**src/rtl/imm_ext_pkg.sv**
```systemverilog
// Shared mode encodings and the reference-width immediate extender for the SEQ operand path.
package imm_ext_pkg;

    localparam int unsigned IMM_EXT_IMM_W  = 16;
    localparam int unsigned IMM_EXT_DATA_W = 32;
    localparam int unsigned IMM_EXT_FILL_W = IMM_EXT_DATA_W - IMM_EXT_IMM_W;

    typedef logic [1:0] imm_mode_t;

    localparam imm_mode_t IMM_ZEXT   = 2'b00;
    localparam imm_mode_t IMM_SEXT   = 2'b01;
    localparam imm_mode_t IMM_UPPER  = 2'b10;
    localparam imm_mode_t IMM_BRANCH = 2'b11;

    // BRANCH is the sign-extended value scaled by 4; the top two fill bits fall off.
    function automatic logic [IMM_EXT_DATA_W-1:0] imm_extend(
        input logic [IMM_EXT_IMM_W-1:0] imm,
        input imm_mode_t                mode
    );
        logic [IMM_EXT_DATA_W-1:0] sext;
        sext = {{IMM_EXT_FILL_W{imm[IMM_EXT_IMM_W-1]}}, imm};
        case (mode)
            IMM_ZEXT:  imm_extend = {{IMM_EXT_FILL_W{1'b0}}, imm};
            IMM_SEXT:  imm_extend = sext;
            IMM_UPPER: imm_extend = {imm, {IMM_EXT_FILL_W{1'b0}}};
            default:   imm_extend = {sext[IMM_EXT_DATA_W-3:0], 2'b00};
        endcase
    endfunction

endpackage

```
**src/rtl/imm_ext_fifo.sv**
```systemverilog
// In-order circular output buffer with registered head data and valid.
module imm_ext_fifo #(
    parameter int unsigned DATA_W = 32,
    parameter int unsigned DEPTH  = 2
) (
    input  logic                     clk,
    input  logic                     rst,
    input  logic                     in_valid,
    output logic                     in_ready,
    input  logic [DATA_W-1:0]        in_data,
    output logic                     out_valid,
    input  logic                     out_ready,
    output logic [DATA_W-1:0]        out_data,
    output logic [$clog2(DEPTH):0]   out_count
);

    localparam int unsigned PTR_W = $clog2(DEPTH);
    localparam int unsigned CNT_W = PTR_W + 1;

    logic [DATA_W-1:0] mem_q [DEPTH];
    logic [DATA_W-1:0] mem_d [DEPTH];
    logic [PTR_W-1:0]  rd_ptr_q, rd_ptr_d;
    logic [PTR_W-1:0]  wr_ptr_q, wr_ptr_d;
    logic [CNT_W-1:0]  count_q, count_d;
    logic              out_valid_q, out_valid_d;
    logic [DATA_W-1:0] out_data_q, out_data_d;
    logic              push_c;
    logic              pop_c;

    // Space is judged on stored state only, and never while reset is asserted.
    assign in_ready  = ~rst & (count_q < CNT_W'(DEPTH));
    assign push_c    = in_valid & in_ready;
    assign pop_c     = out_valid_q & out_ready;
    assign out_valid = out_valid_q;
    assign out_data  = out_data_q;
    assign out_count = count_q;

    always_comb begin
        mem_d    = mem_q;
        wr_ptr_d = wr_ptr_q;
        rd_ptr_d = rd_ptr_q;
        count_d  = count_q;

        if (push_c) begin
            mem_d[wr_ptr_q] = in_data;
            wr_ptr_d        = wr_ptr_q + PTR_W'(1);
        end
        if (pop_c) begin
            rd_ptr_d = rd_ptr_q + PTR_W'(1);
        end

        case ({push_c, pop_c})
            2'b10:   count_d = count_q + CNT_W'(1);
            2'b01:   count_d = count_q - CNT_W'(1);
            default: count_d = count_q;
        endcase

        // Head is pre-computed so the outputs come straight from flops; empty forces zero.
        out_valid_d = (count_d != '0);
        out_data_d  = out_valid_d ? mem_d[rd_ptr_d] : '0;
    end

    always_ff @(posedge clk) begin
        if (rst) begin
            rd_ptr_q    <= '0;
            wr_ptr_q    <= '0;
            count_q     <= '0;
            out_valid_q <= 1'b0;
            out_data_q  <= '0;
        end else begin
            rd_ptr_q    <= rd_ptr_d;
            wr_ptr_q    <= wr_ptr_d;
            count_q     <= count_d;
            out_valid_q <= out_valid_d;
            out_data_q  <= out_data_d;
        end
    end

    // Storage needs no reset: entries are only observed through valid pointers.
    always_ff @(posedge clk) begin
        mem_q <= mem_d;
    end

endmodule

```
**src/rtl/imm_extend_pipe.sv**
```systemverilog
// Registered immediate-extension stage between decode and the ALU operand mux.
module imm_extend_pipe
    import imm_ext_pkg::*;
#(
    parameter int unsigned IMM_W  = 16,
    parameter int unsigned DATA_W = 32,
    parameter int unsigned DEPTH  = 2
) (
    input  logic                     clk,
    input  logic                     rst,
    input  logic                     in_valid,
    output logic                     in_ready,
    input  logic [IMM_W-1:0]         in_imm,
    input  logic [1:0]               in_mode,
    output logic                     out_valid,
    input  logic                     out_ready,
    output logic [DATA_W-1:0]        out_data,
    output logic [$clog2(DEPTH):0]   out_count
);

    localparam int unsigned FILL_W = DATA_W - IMM_W;

    logic [DATA_W-1:0] ext_data_c;

    // The package extender covers the reference widths; other widths use the same rules inline.
    if (IMM_W == IMM_EXT_IMM_W && DATA_W == IMM_EXT_DATA_W) begin : g_pkg_ext
        assign ext_data_c = imm_extend(in_imm, in_mode);
    end else begin : g_gen_ext
        logic [DATA_W-1:0] sext_c;
        always_comb begin
            sext_c = {{FILL_W{in_imm[IMM_W-1]}}, in_imm};
            case (in_mode)
                IMM_ZEXT:  ext_data_c = {{FILL_W{1'b0}}, in_imm};
                IMM_SEXT:  ext_data_c = sext_c;
                IMM_UPPER: ext_data_c = {in_imm, {FILL_W{1'b0}}};
                default:   ext_data_c = {sext_c[DATA_W-3:0], 2'b00};
            endcase
        end
    end

    imm_ext_fifo #(
        .DATA_W (DATA_W),
        .DEPTH  (DEPTH)
    ) u_fifo (
        .clk       (clk),
        .rst       (rst),
        .in_valid  (in_valid),
        .in_ready  (in_ready),
        .in_data   (ext_data_c),
        .out_valid (out_valid),
        .out_ready (out_ready),
        .out_data  (out_data),
        .out_count (out_count)
    );

endmodule

```
**config.mk**
```make
export PLATFORM = ihp-sg13g2
export DESIGN_NAME = imm_extend_pipe
export DESIGN_NICKNAME = d
export VERILOG_FILES = /design/src/rtl/imm_ext_pkg.sv /design/src/rtl/imm_ext_fifo.sv /design/src/rtl/imm_extend_pipe.sv
export SDC_FILE = /design/constraint.sdc
export NUM_CORES = 1
export LEC_CHECK = 0
export BUFFER_PORTS_ARGS = -buffer_cell sg13g2_buf_1
export CAP_MARGIN = 10
export CORE_MARGIN = 30
export CORE_UTILIZATION = 30
export DETAILED_ROUTE_END_ITERATION = 7
export GPL_ROUTABILITY_DRIVEN = 1
export GPL_TIMING_DRIVEN = 1
export PLACE_DENSITY_LB_ADDON = 0.15
export SETUP_SLACK_MARGIN = 0.02
export SYNTH_ARGS = -nofsm -noshare
export SYNTH_HDL_FRONTEND = slang
export SYNTH_SLANG_ARGS = --single-unit
```
**constraint.sdc**
```tcl
create_clock -name clk -period 1.16 [get_ports clk]
set_input_delay 0.116 -clock clk [delete_from_list [all_inputs] [get_ports clk]]
set_output_delay 0.116 -clock clk [all_outputs]
set_load 0.03 [all_outputs]
```
==> results of run 1 <==
==> power by group <==
group	internal (W)	switching (W)
Sequential	0.00628	0.000209
Clock	0.00213	0.00107
Combinational	0.00129	0.00150
==> cells in the mapped netlist, drive strengths merged <==
cell type	n
nor2b	2
a22oi	14
or2	8
nand4	28
xor2	2
a221oi	3
a21oi	21
nand3b	28
nor2	4
tiehi	1
buf	50
xnor2	5
dfrbpq	101
and2	33
nand2	6
and3	1
inv	10
nand3	29
o21ai	72
nand2b	4
nor3	19
mux2	16
a21o	31
==> per-stage QoR <==
stage	cell area, um^2	instances
floorplan	9810	588
global placement	10800	698
detailed placement	10800	698
CTS	11700	733
global route	11800	738
finish	11800	738
==> per-layer routing <==
| layer | vias to the layer above | track usage | routed length (um) |
|---|---|---|---|
| Metal4 | 2 | 0.000319 | 260 |
| Metal1 | 2217 | - | - |
| Metal2 | 1817 | 0.118 | 10700 |
| Metal3 | 70 | 0.0801 | 8710 |
| Metal5 | - | 0 | 6 |
==> final cells by class <==
type / instances / area, um^2
fillers: 1873 / 17700
tie cells: 101 / 733
flip-flops and latches: 101 / 4950
repair buffers: 168 / 1740
clock inverters: 11 / 59.9
inverters: 10 / 59.9
clock buffers: 21 / 778
multi-input cells: 326 / 3490
==> timing repair <==
action                                  in CTS  in global routing
pin swaps                                    2                  6
gates resized for setup                      6                  9
endpoints found under the setup margin      10                 25
setup buffers                                3                  6
==> worst register-to-register path, stage delays in order (launching register included) <==
cell	delay [ns]
dfrbpq_1	0.17
or2_2	0.16
buf_2	0.10
buf_4	0.10
buf_4	0.10
o21ai_1	0.14
mux2_1	0.14
o21ai_1	0.05
==> cell families after synthesis <==
logic type	Yosys count	synth area share
AOI/OAI and AO/OA	141	0.158
xor gates and xnor gates	7	0.0112
buffers and inverters	60	0.0747
DFF	101	0.545
muxes	16	0.0328
other	1	0.000799
and+or+nand+nor	162	0.178
==> final timing paths <==
check / start / endpoint / slack, ns / depth (start not counted)
max: u_fifo.out_count[1]$_SDFF_PP0_ / in_ready / 0.06 / 5
min: rst / u_fifo.out_count[1]$_SDFF_PP0_ / 0.09 / 3
max reg2reg: u_fifo.out_count[1]$_SDFF_PP0_ / u_fifo.out_data[10]$_SDFF_PP0_ / 0.07 / 7
min reg2reg: u_fifo.mem_q[35]$_DFF_P_ / u_fifo.mem_q[35]$_DFF_P_ / 0.30 / 2
==> registers in the layout, indices dropped and copies added (netlist names) <==
name,flops
u_fifo.mem_q,64
u_fifo.out_data,32
u_fifo.out_count,2
u_fifo.out_valid,1
u_fifo.rd_ptr_q,1
u_fifo.wr_ptr_q,1
==> out/results.ini, run 1 <==
[finish]
fin_nets=747
final_common_cell=buf_1
num_antenna_cells=0
post-route-util=0.400
final_cell_mix=buf_1 (121), tiehi (101), dfrbpq_1 (99)
area_growth_pct=30.1
drive_gt1_frac=0.115

[synthesis]
synth_cells=488
synth_cell_types=29
synth_area_leaders=dfrbpq_1 (54%), o21ai_1 (7.2%), a21o_1 (4.3%)
netlist_area_mm2=0.00908
yosys.area.top_type_share=0.545
syn_avg_cell_area_um2=18.6
yosysWarnings=1
synth-seq-cells=101
yosysTopAreaCell=dfrbpq_1
synth-seq-area-share=0.545

[detailed_routing]
first_pass_iters=4
drt_iter0_markers=182
drc_errors=0
ant_nets=0
wl_per_cell_um=26.6
via_count=4106
vias_per_cell=5.56
routed_wl_um=19600

[sta]
rsz0062_at_grt=yes
clock_skew_ns=0.00386
fin_setup_tns_ns=0
fin_crit_sh=0.946
setup_viol_count_final=0
finalHoldViolations=0
fin_crit_ns=1.10
drv_fanout=1
whs_ns=0.0862
relSlewSlack=0.902
setup_ws_ns=0.0623
tightest_slew_ns=0.247
max_freq_mhz=911
drv_slew=0

[critical_path]
required_ns=1.04
crit_arrival_ns=0.98
slowest_stage=dfrbpq_1
crit_type=reg2out
critPathBufInv=4
crit_path_max_incr_delay_ns=0.17
critPathMaxFanout=7
start_kind=flop
cp_common_cell=buf_8
endpoint_kind=output port
cp_cell_sequence=or2_2 > inv_4 > buf_8 > buf_8 > buf_4
path_delay_family=buffers and inverters

[global_routing]
grt_pass1_wl_um=29800
antenna_found_initial=0
grt_pass1_vias=4309
overflow=0
grt_usage=0.0486
grt_max_degree=17

[placement]
place_congestion=0.526
port_buffers=57
post-place-ws_ns=-0.0287
dp_hpwl_um=15300

[die]
rows=45
dieArea_mm2=0.0548
start_util=0.307
dieHeight_um=234
io_pins=58
tap_cells=0
coreArea_mm2=0.0296
die_x_um=234

[cts]
insertion_delay_ns=0.30
htreeDepth=4
cts.path.max_buffers=2
cts_buffers=17
cts_tree=done
ctsHoldBuffers=0
clkSinkCount=101
clockRootBuffer=buf_8
path_clk_slew_ns=0.03

[run_status]
outcome=finished with violations
violations=max-fanout violations

[power_and_ir_drop]
power_density_mw_per_mm2=1060
p_leak_nw=1180
power_w=0.0125
peakVddDrop_mv=13.0

[run]
max_cap_violations=0

[hold_path]
hold_class=in2reg

(Power assumes the default switching activity.)
==> run 2: changes to the inputs <==
--- a/config.mk
+++ b/config.mk
@@ -8,11 +8,11 @@
 export BUFFER_PORTS_ARGS = -buffer_cell sg13g2_buf_1
 export CAP_MARGIN = 10
 export CORE_MARGIN = 30
-export CORE_UTILIZATION = 30
+export CORE_UTILIZATION = 53
 export DETAILED_ROUTE_END_ITERATION = 7
 export GPL_ROUTABILITY_DRIVEN = 1
 export GPL_TIMING_DRIVEN = 1
-export PLACE_DENSITY_LB_ADDON = 0.15
+export PLACE_DENSITY = 0.78
 export SETUP_SLACK_MARGIN = 0.02
 export SYNTH_ARGS = -nofsm -noshare
 export SYNTH_HDL_FRONTEND = slang
==> run 2 against run 1 <==
  * The flow still finishes with violations (max-fanout violations)
  * Count of clock-buffer cells in the layout shrank 4
  * Setup slack got worse by 0.023 ns
  * Utilization increased by 28 points
  * Power fell by 9.9%
  * Hold slack lost 0.039 ns
  * Combinational power grew 1%
  * Global-route usage increased by 1.8 points
  * Wire length is 6.0% lower
  * Critical path type is now reg2reg
  * Largest power group unchanged
  * Highest routed layer unchanged
==> out/results.ini, run 2 (synthesized netlist as in run 1, its figures left out) <==
[run_status]
outcome=finished with violations
violations=max-fanout violations

[finish]
final_cell_mix=buf_1 (126), tiehi (101), dfrbpq_1 (98)
num_antenna_cells=0
fin_nets=752
final_common_cell=buf_1
drive_gt1_frac=0.118
largest_reg_flops=64
post-route-util=0.680
final_area_mm2=0.0114
area_growth_pct=25.7
top_register=u_fifo.mem_q

[global_routing]
grt_usage=0.0666
grt_max_degree=17
antenna_found_initial=0
grt_pass1_vias=4141
grt_pass1_wl_um=27500
overflow=0

[sta]
fin_crit_sh=0.966
setup_ws_ns=0.0393
clock_skew_ns=0.00656
rsz0062_at_grt=yes
max_freq_mhz=892
relSlewSlack=0.918
drv_slew=0
setup_viol_count_final=0
tightest_slew_ns=0.206
finalHoldViolations=0
drv_fanout=1
fin_crit_ns=1.12

[die]
dieArea_mm2=0.0365
dieHeight_um=191
die_x_um=191
start_util=0.541
rows=34
io_pins=58
coreArea_mm2=0.0168
tap_cells=0

[detailed_routing]
first_pass_iters=4
routed_wl_um=18400
vias_per_cell=5.87
drt_iter0_markers=333
ant_nets=0
via_count=4341
drc_errors=0
wl_per_cell_um=25.0

[critical_path]
startpoint=u_fifo.out_count[1]$_SDFF_PP0_
reg2reg_slack_ns=0.04
reg2reg_to=u_fifo.out_data[24]$_SDFF_PP0_
endpoint_kind=flop
rr_startpoint=u_fifo.out_count[1]$_SDFF_PP0_
start_kind=flop
critPathMaxFanout=6
crit_arrival_ns=1.33
required_ns=1.37
crit_type=reg2reg
reg2reg_depth=8

[cts]
cts_buffers=17
cts_tree=done
path_clk_slew_ns=0.04
insertion_delay_ns=0.34
htreeDepth=4
clockRootBuffer=buf_4
clkSinkCount=101
cts.path.max_buffers=2

[placement]
place_congestion=0.512
port_buffers=57
postPlaceCellArea_mm2=0.0105
dp_hpwl_um=13900
post-place-ws_ns=-0.0821

[power_and_ir_drop]
peakVddDrop_mv=9.94
power_density_mw_per_mm2=985
p_leak_nw=412
power_w=0.0113

[hold_path]
min_path_cells=3
hold_class=in2reg
min_to=u_fifo.rd_ptr_q$_SDFF_PP0_
hold_start=rst

[run]
max_cap_violations=0

==> run 2: per-stage QoR <==
stage / TNS (ns) / hold WS (ns) / instances
final: 0 / 0.0469 / 739
after global routing: -0.0290 / 0.0297 / 739
after CTS: 0 / 0.0296 / 707
after detailed placement: -0.245 / 0.294 / 676
after global placement: -0.00353 / 0.286 / 676
after floorplan: -0.171 / 0.172 / 588
==> run 2: final cells by class <==
class / instances / area, um^2
fillers: 778 / 5360
flip-flops and latches: 101 / 4950
multi-input cells: 326 / 3520
repair buffers: 173 / 1700
tie cells: 101 / 733
clock buffers: 17 / 392
clock inverters: 11 / 59.9
inverters: 10 / 59.9
==> run 2: how the worst max path moves through the flow <==
| stage | end | slack (ns) | cells after the start |
|---|---|---|---|
| 3_3_place_gp | u_fifo.out_data[31]$_SDFF_PP0_ | -0.004 | 7 |
| 2_1_floorplan | u_fifo.out_data[10]$_SDFF_PP0_ | -0.02 | 5 |
| 4_1_cts | u_fifo.out_data[1]$_SDFF_PP0_ | 0.02 | 7 |
| 3_5_place_dp | u_fifo.out_data[1]$_SDFF_PP0_ | -0.08 | 7 |
| 5_1_grt | u_fifo.out_data[23]$_SDFF_PP0_ | -0.03 | 8 |
| 6_report | u_fifo.out_data[24]$_SDFF_PP0_ | 0.04 | 8 |
==> run 2: power by group <==
group / internal [W] / switching, W
combinational: 0.00127 / 0.00156
sequential: 0.00627 / 0.000208
clock: 0.00107 / 0.000871
total: 0.00861 / 0.00264
==> run 2: critical path: stages (launching register included) <==
cell      delay [ns]
dfrbpq_1        0.17
or2_1           0.16
inv_4           0.07
buf_8           0.09
buf_1           0.09
buf_1           0.09
nand4_1         0.17
nand3_1         0.08
a21oi_1         0.08
==> run 2: per-layer routing <==
metal	wire, um	vias to the layer above	share of wire	global-route usage
Metal5	8	-	0.00043	0
Metal4	788	2	0.043	0.00159
Metal3	7410	130	0.40	0.0964
Metal2	10200	1990	0.56	0.178
Metal1	-	2219	-	-
==> run 2: repair_timing <==
| item | in CTS | in global routing |
|---|---|---|
| setup endpoints to repair | 22 | 48 |
| resized for setup | 11 | 24 |
| setup buffers | 3 | 32 |
| gates cloned | 0 | 0 |
| pin swaps | 2 | 13 |
| hold buffers | 0 | 0 |
==> run 3: changes to the inputs <==
--- a/config.mk
+++ b/config.mk
@@ -8,11 +8,12 @@
 export BUFFER_PORTS_ARGS = -buffer_cell sg13g2_buf_1
 export CAP_MARGIN = 10
 export CORE_MARGIN = 30
-export CORE_UTILIZATION = 53
+export CORE_UTILIZATION = 54
+export CTS_BUF_LIST = sg13g2_buf_4
 export DETAILED_ROUTE_END_ITERATION = 7
 export GPL_ROUTABILITY_DRIVEN = 1
 export GPL_TIMING_DRIVEN = 1
-export PLACE_DENSITY = 0.78
+export PLACE_DENSITY = 0.8
 export SETUP_SLACK_MARGIN = 0.02
 export SYNTH_ARGS = -nofsm -noshare
 export SYNTH_HDL_FRONTEND = slang
==> run 3 against run 2 <==
  * Hold slack better by 0.031 ns
  * First-iteration DRC count is 4.5% lower
  * The run still ends with max-fanout violations unresolved
  * Via count decreased by 0.41%
  * Sequential cell count unchanged
==> out/results.ini, run 3 (synthesized netlist as in run 1, its figures left out) <==
[finish]
num_antenna_cells=0
top_register=u_fifo.mem_q
final_area_mm2=0.0112
final_cell_mix=buf_1 (107), tiehi (101), dfrbpq_1 (98)
multi_input_area_mm2=0.00350
area_growth_pct=23.4
final_common_cell=buf_1
fin_nets=732
regArea_mm2=0.00495
drive_gt1_frac=0.115
nFillCells=785
largest_reg_flops=64

[die]
dieHeight_um=190
tap_cells=0
rows=34
coreArea_mm2=0.0166
io_pins=58
die_x_um=190
start_util=0.547
dieArea_mm2=0.0360

[cts]
cts.path.max_buffers=2
ctsHoldBuffers=0
insertion_delay_ns=0.30
path_clk_slew_ns=0.05
cts_tree=done
cts_buffers=17
clockRootBuffer=buf_4
htreeDepth=4
clkSinkCount=101

[placement]
place_congestion=0.557
postPlaceCellArea_mm2=0.0105
post-place-ws_ns=-0.000876
port_buffers=57
dp_hpwl_um=14400

[global_routing]
grt_pass1_vias=4225
grt_pass1_wl_um=28000
antenna_found_initial=0
grt_max_degree=17
overflow=0
grt_usage=0.0673

[sta]
max_freq_mhz=899
fin_setup_tns_ns=0
fin_crit_ns=1.11
setup_ws_ns=0.0474
setup_viol_count_final=0
fin_crit_sh=0.959
drv_slew=0
finalHoldViolations=0
clock_skew_ns=0.00661
tightest_slew_ns=0.214
relSlewSlack=0.915
drv_fanout=1

[power_and_ir_drop]
sw_frac_of_total=0.238
power_density_mw_per_mm2=949
peakVddDrop_mv=12.0
p_comb_frac=0.265
p_sw_w=0.00254
power_w=0.0106
p_seq_frac=0.608
internal_power_w=0.00810
clkPwrFrac=0.126
p_leak_nw=407

[critical_path]
crit_type=reg2reg
endpoint_kind=flop
startpoint=u_fifo.out_count[0]$_SDFF_PP0_
rr_startpoint=u_fifo.out_count[0]$_SDFF_PP0_
critPathMaxFanout=6
required_ns=1.35
crit_arrival_ns=1.30
start_kind=flop

[detailed_routing]
wl_per_cell_um=25.9
ant_nets=0
via_count=4323
vias_per_cell=6.01
drc_errors=0
first_pass_iters=4
drt_iter0_markers=318
routed_wl_um=18600

[run_status]
outcome=finished with violations
violations=max-fanout violations

[run]
max_cap_violations=0

[hold_path]
hold_class=in2reg
hold_start=rst

## run 3: final timing paths
kind,cells past startpoint,endpoint,slack [ns]
worst max-delay path,6,u_fifo.out_data[0]$_SDFF_PP0_,0.05
worst min-delay path,3,u_fifo.out_count[0]$_SDFF_PP0_,0.08
worst max register to register,6,u_fifo.out_data[0]$_SDFF_PP0_,0.05
worst min register to register,2,u_fifo.mem_q[42]$_DFF_P_,0.31
## run 3: power by group through the flow
| stage | sequential [W] | clock, W | combinational (W) |
|---|---|---|---|
| after global placement | 0.00651 | 0 | 0.00250 |
| final | 0.00647 | 0.00134 | 0.00282 |
| after CTS | 0.00647 | 0.00137 | 0.00264 |
| after detailed placement | 0.00654 | 0 | 0.00260 |
| after floorplan | 0.00673 | 0 | 0.00164 |
| after global routing | 0.00653 | 0.00150 | 0.00307 |
## run 3: critical path: stages, from the launching register on
cell      delay [ns]
dfrbpq_2        0.22
or2_1           0.13
mux2_2          0.14
o21ai_1         0.15
buf_4           0.17
buf_1           0.12
nor3_1          0.07
## run 3: what timing repair did
item / in CTS / in global routing
gates resized for setup: 8 / 25
setup buffers: 2 / 19
endpoints found under the hold margin: 0 / 0
pin swaps: 1 / 16
setup endpoints to repair: 3 / 40
## run 3: layer usage
layer,share of wire,wire length (um),GRT usage
Metal5,0.00027,5,0
Metal2,0.53,9790,0.176
Metal4,0.082,1530,0.00750
Metal3,0.39,7280,0.0959
## run 3: metrics by stage
stage	utilization	cells	hold WS, ns
after global routing	0.676	719	0.0561
after floorplan	-	588	0.172
final	0.676	719	0.0775
after CTS	0.654	700	0.0686
after global placement	0.633	670	0.289
after detailed placement	0.633	670	0.291
## run 3: final cells by class
class,instances,area share
clock buffers,17,0.0220
clock inverters,11,0.00534
inverters,10,0.00599
multi-input cells,326,0.312
flip-flops and latches,101,0.442
tie cells,101,0.0654
repair buffers,153,0.147
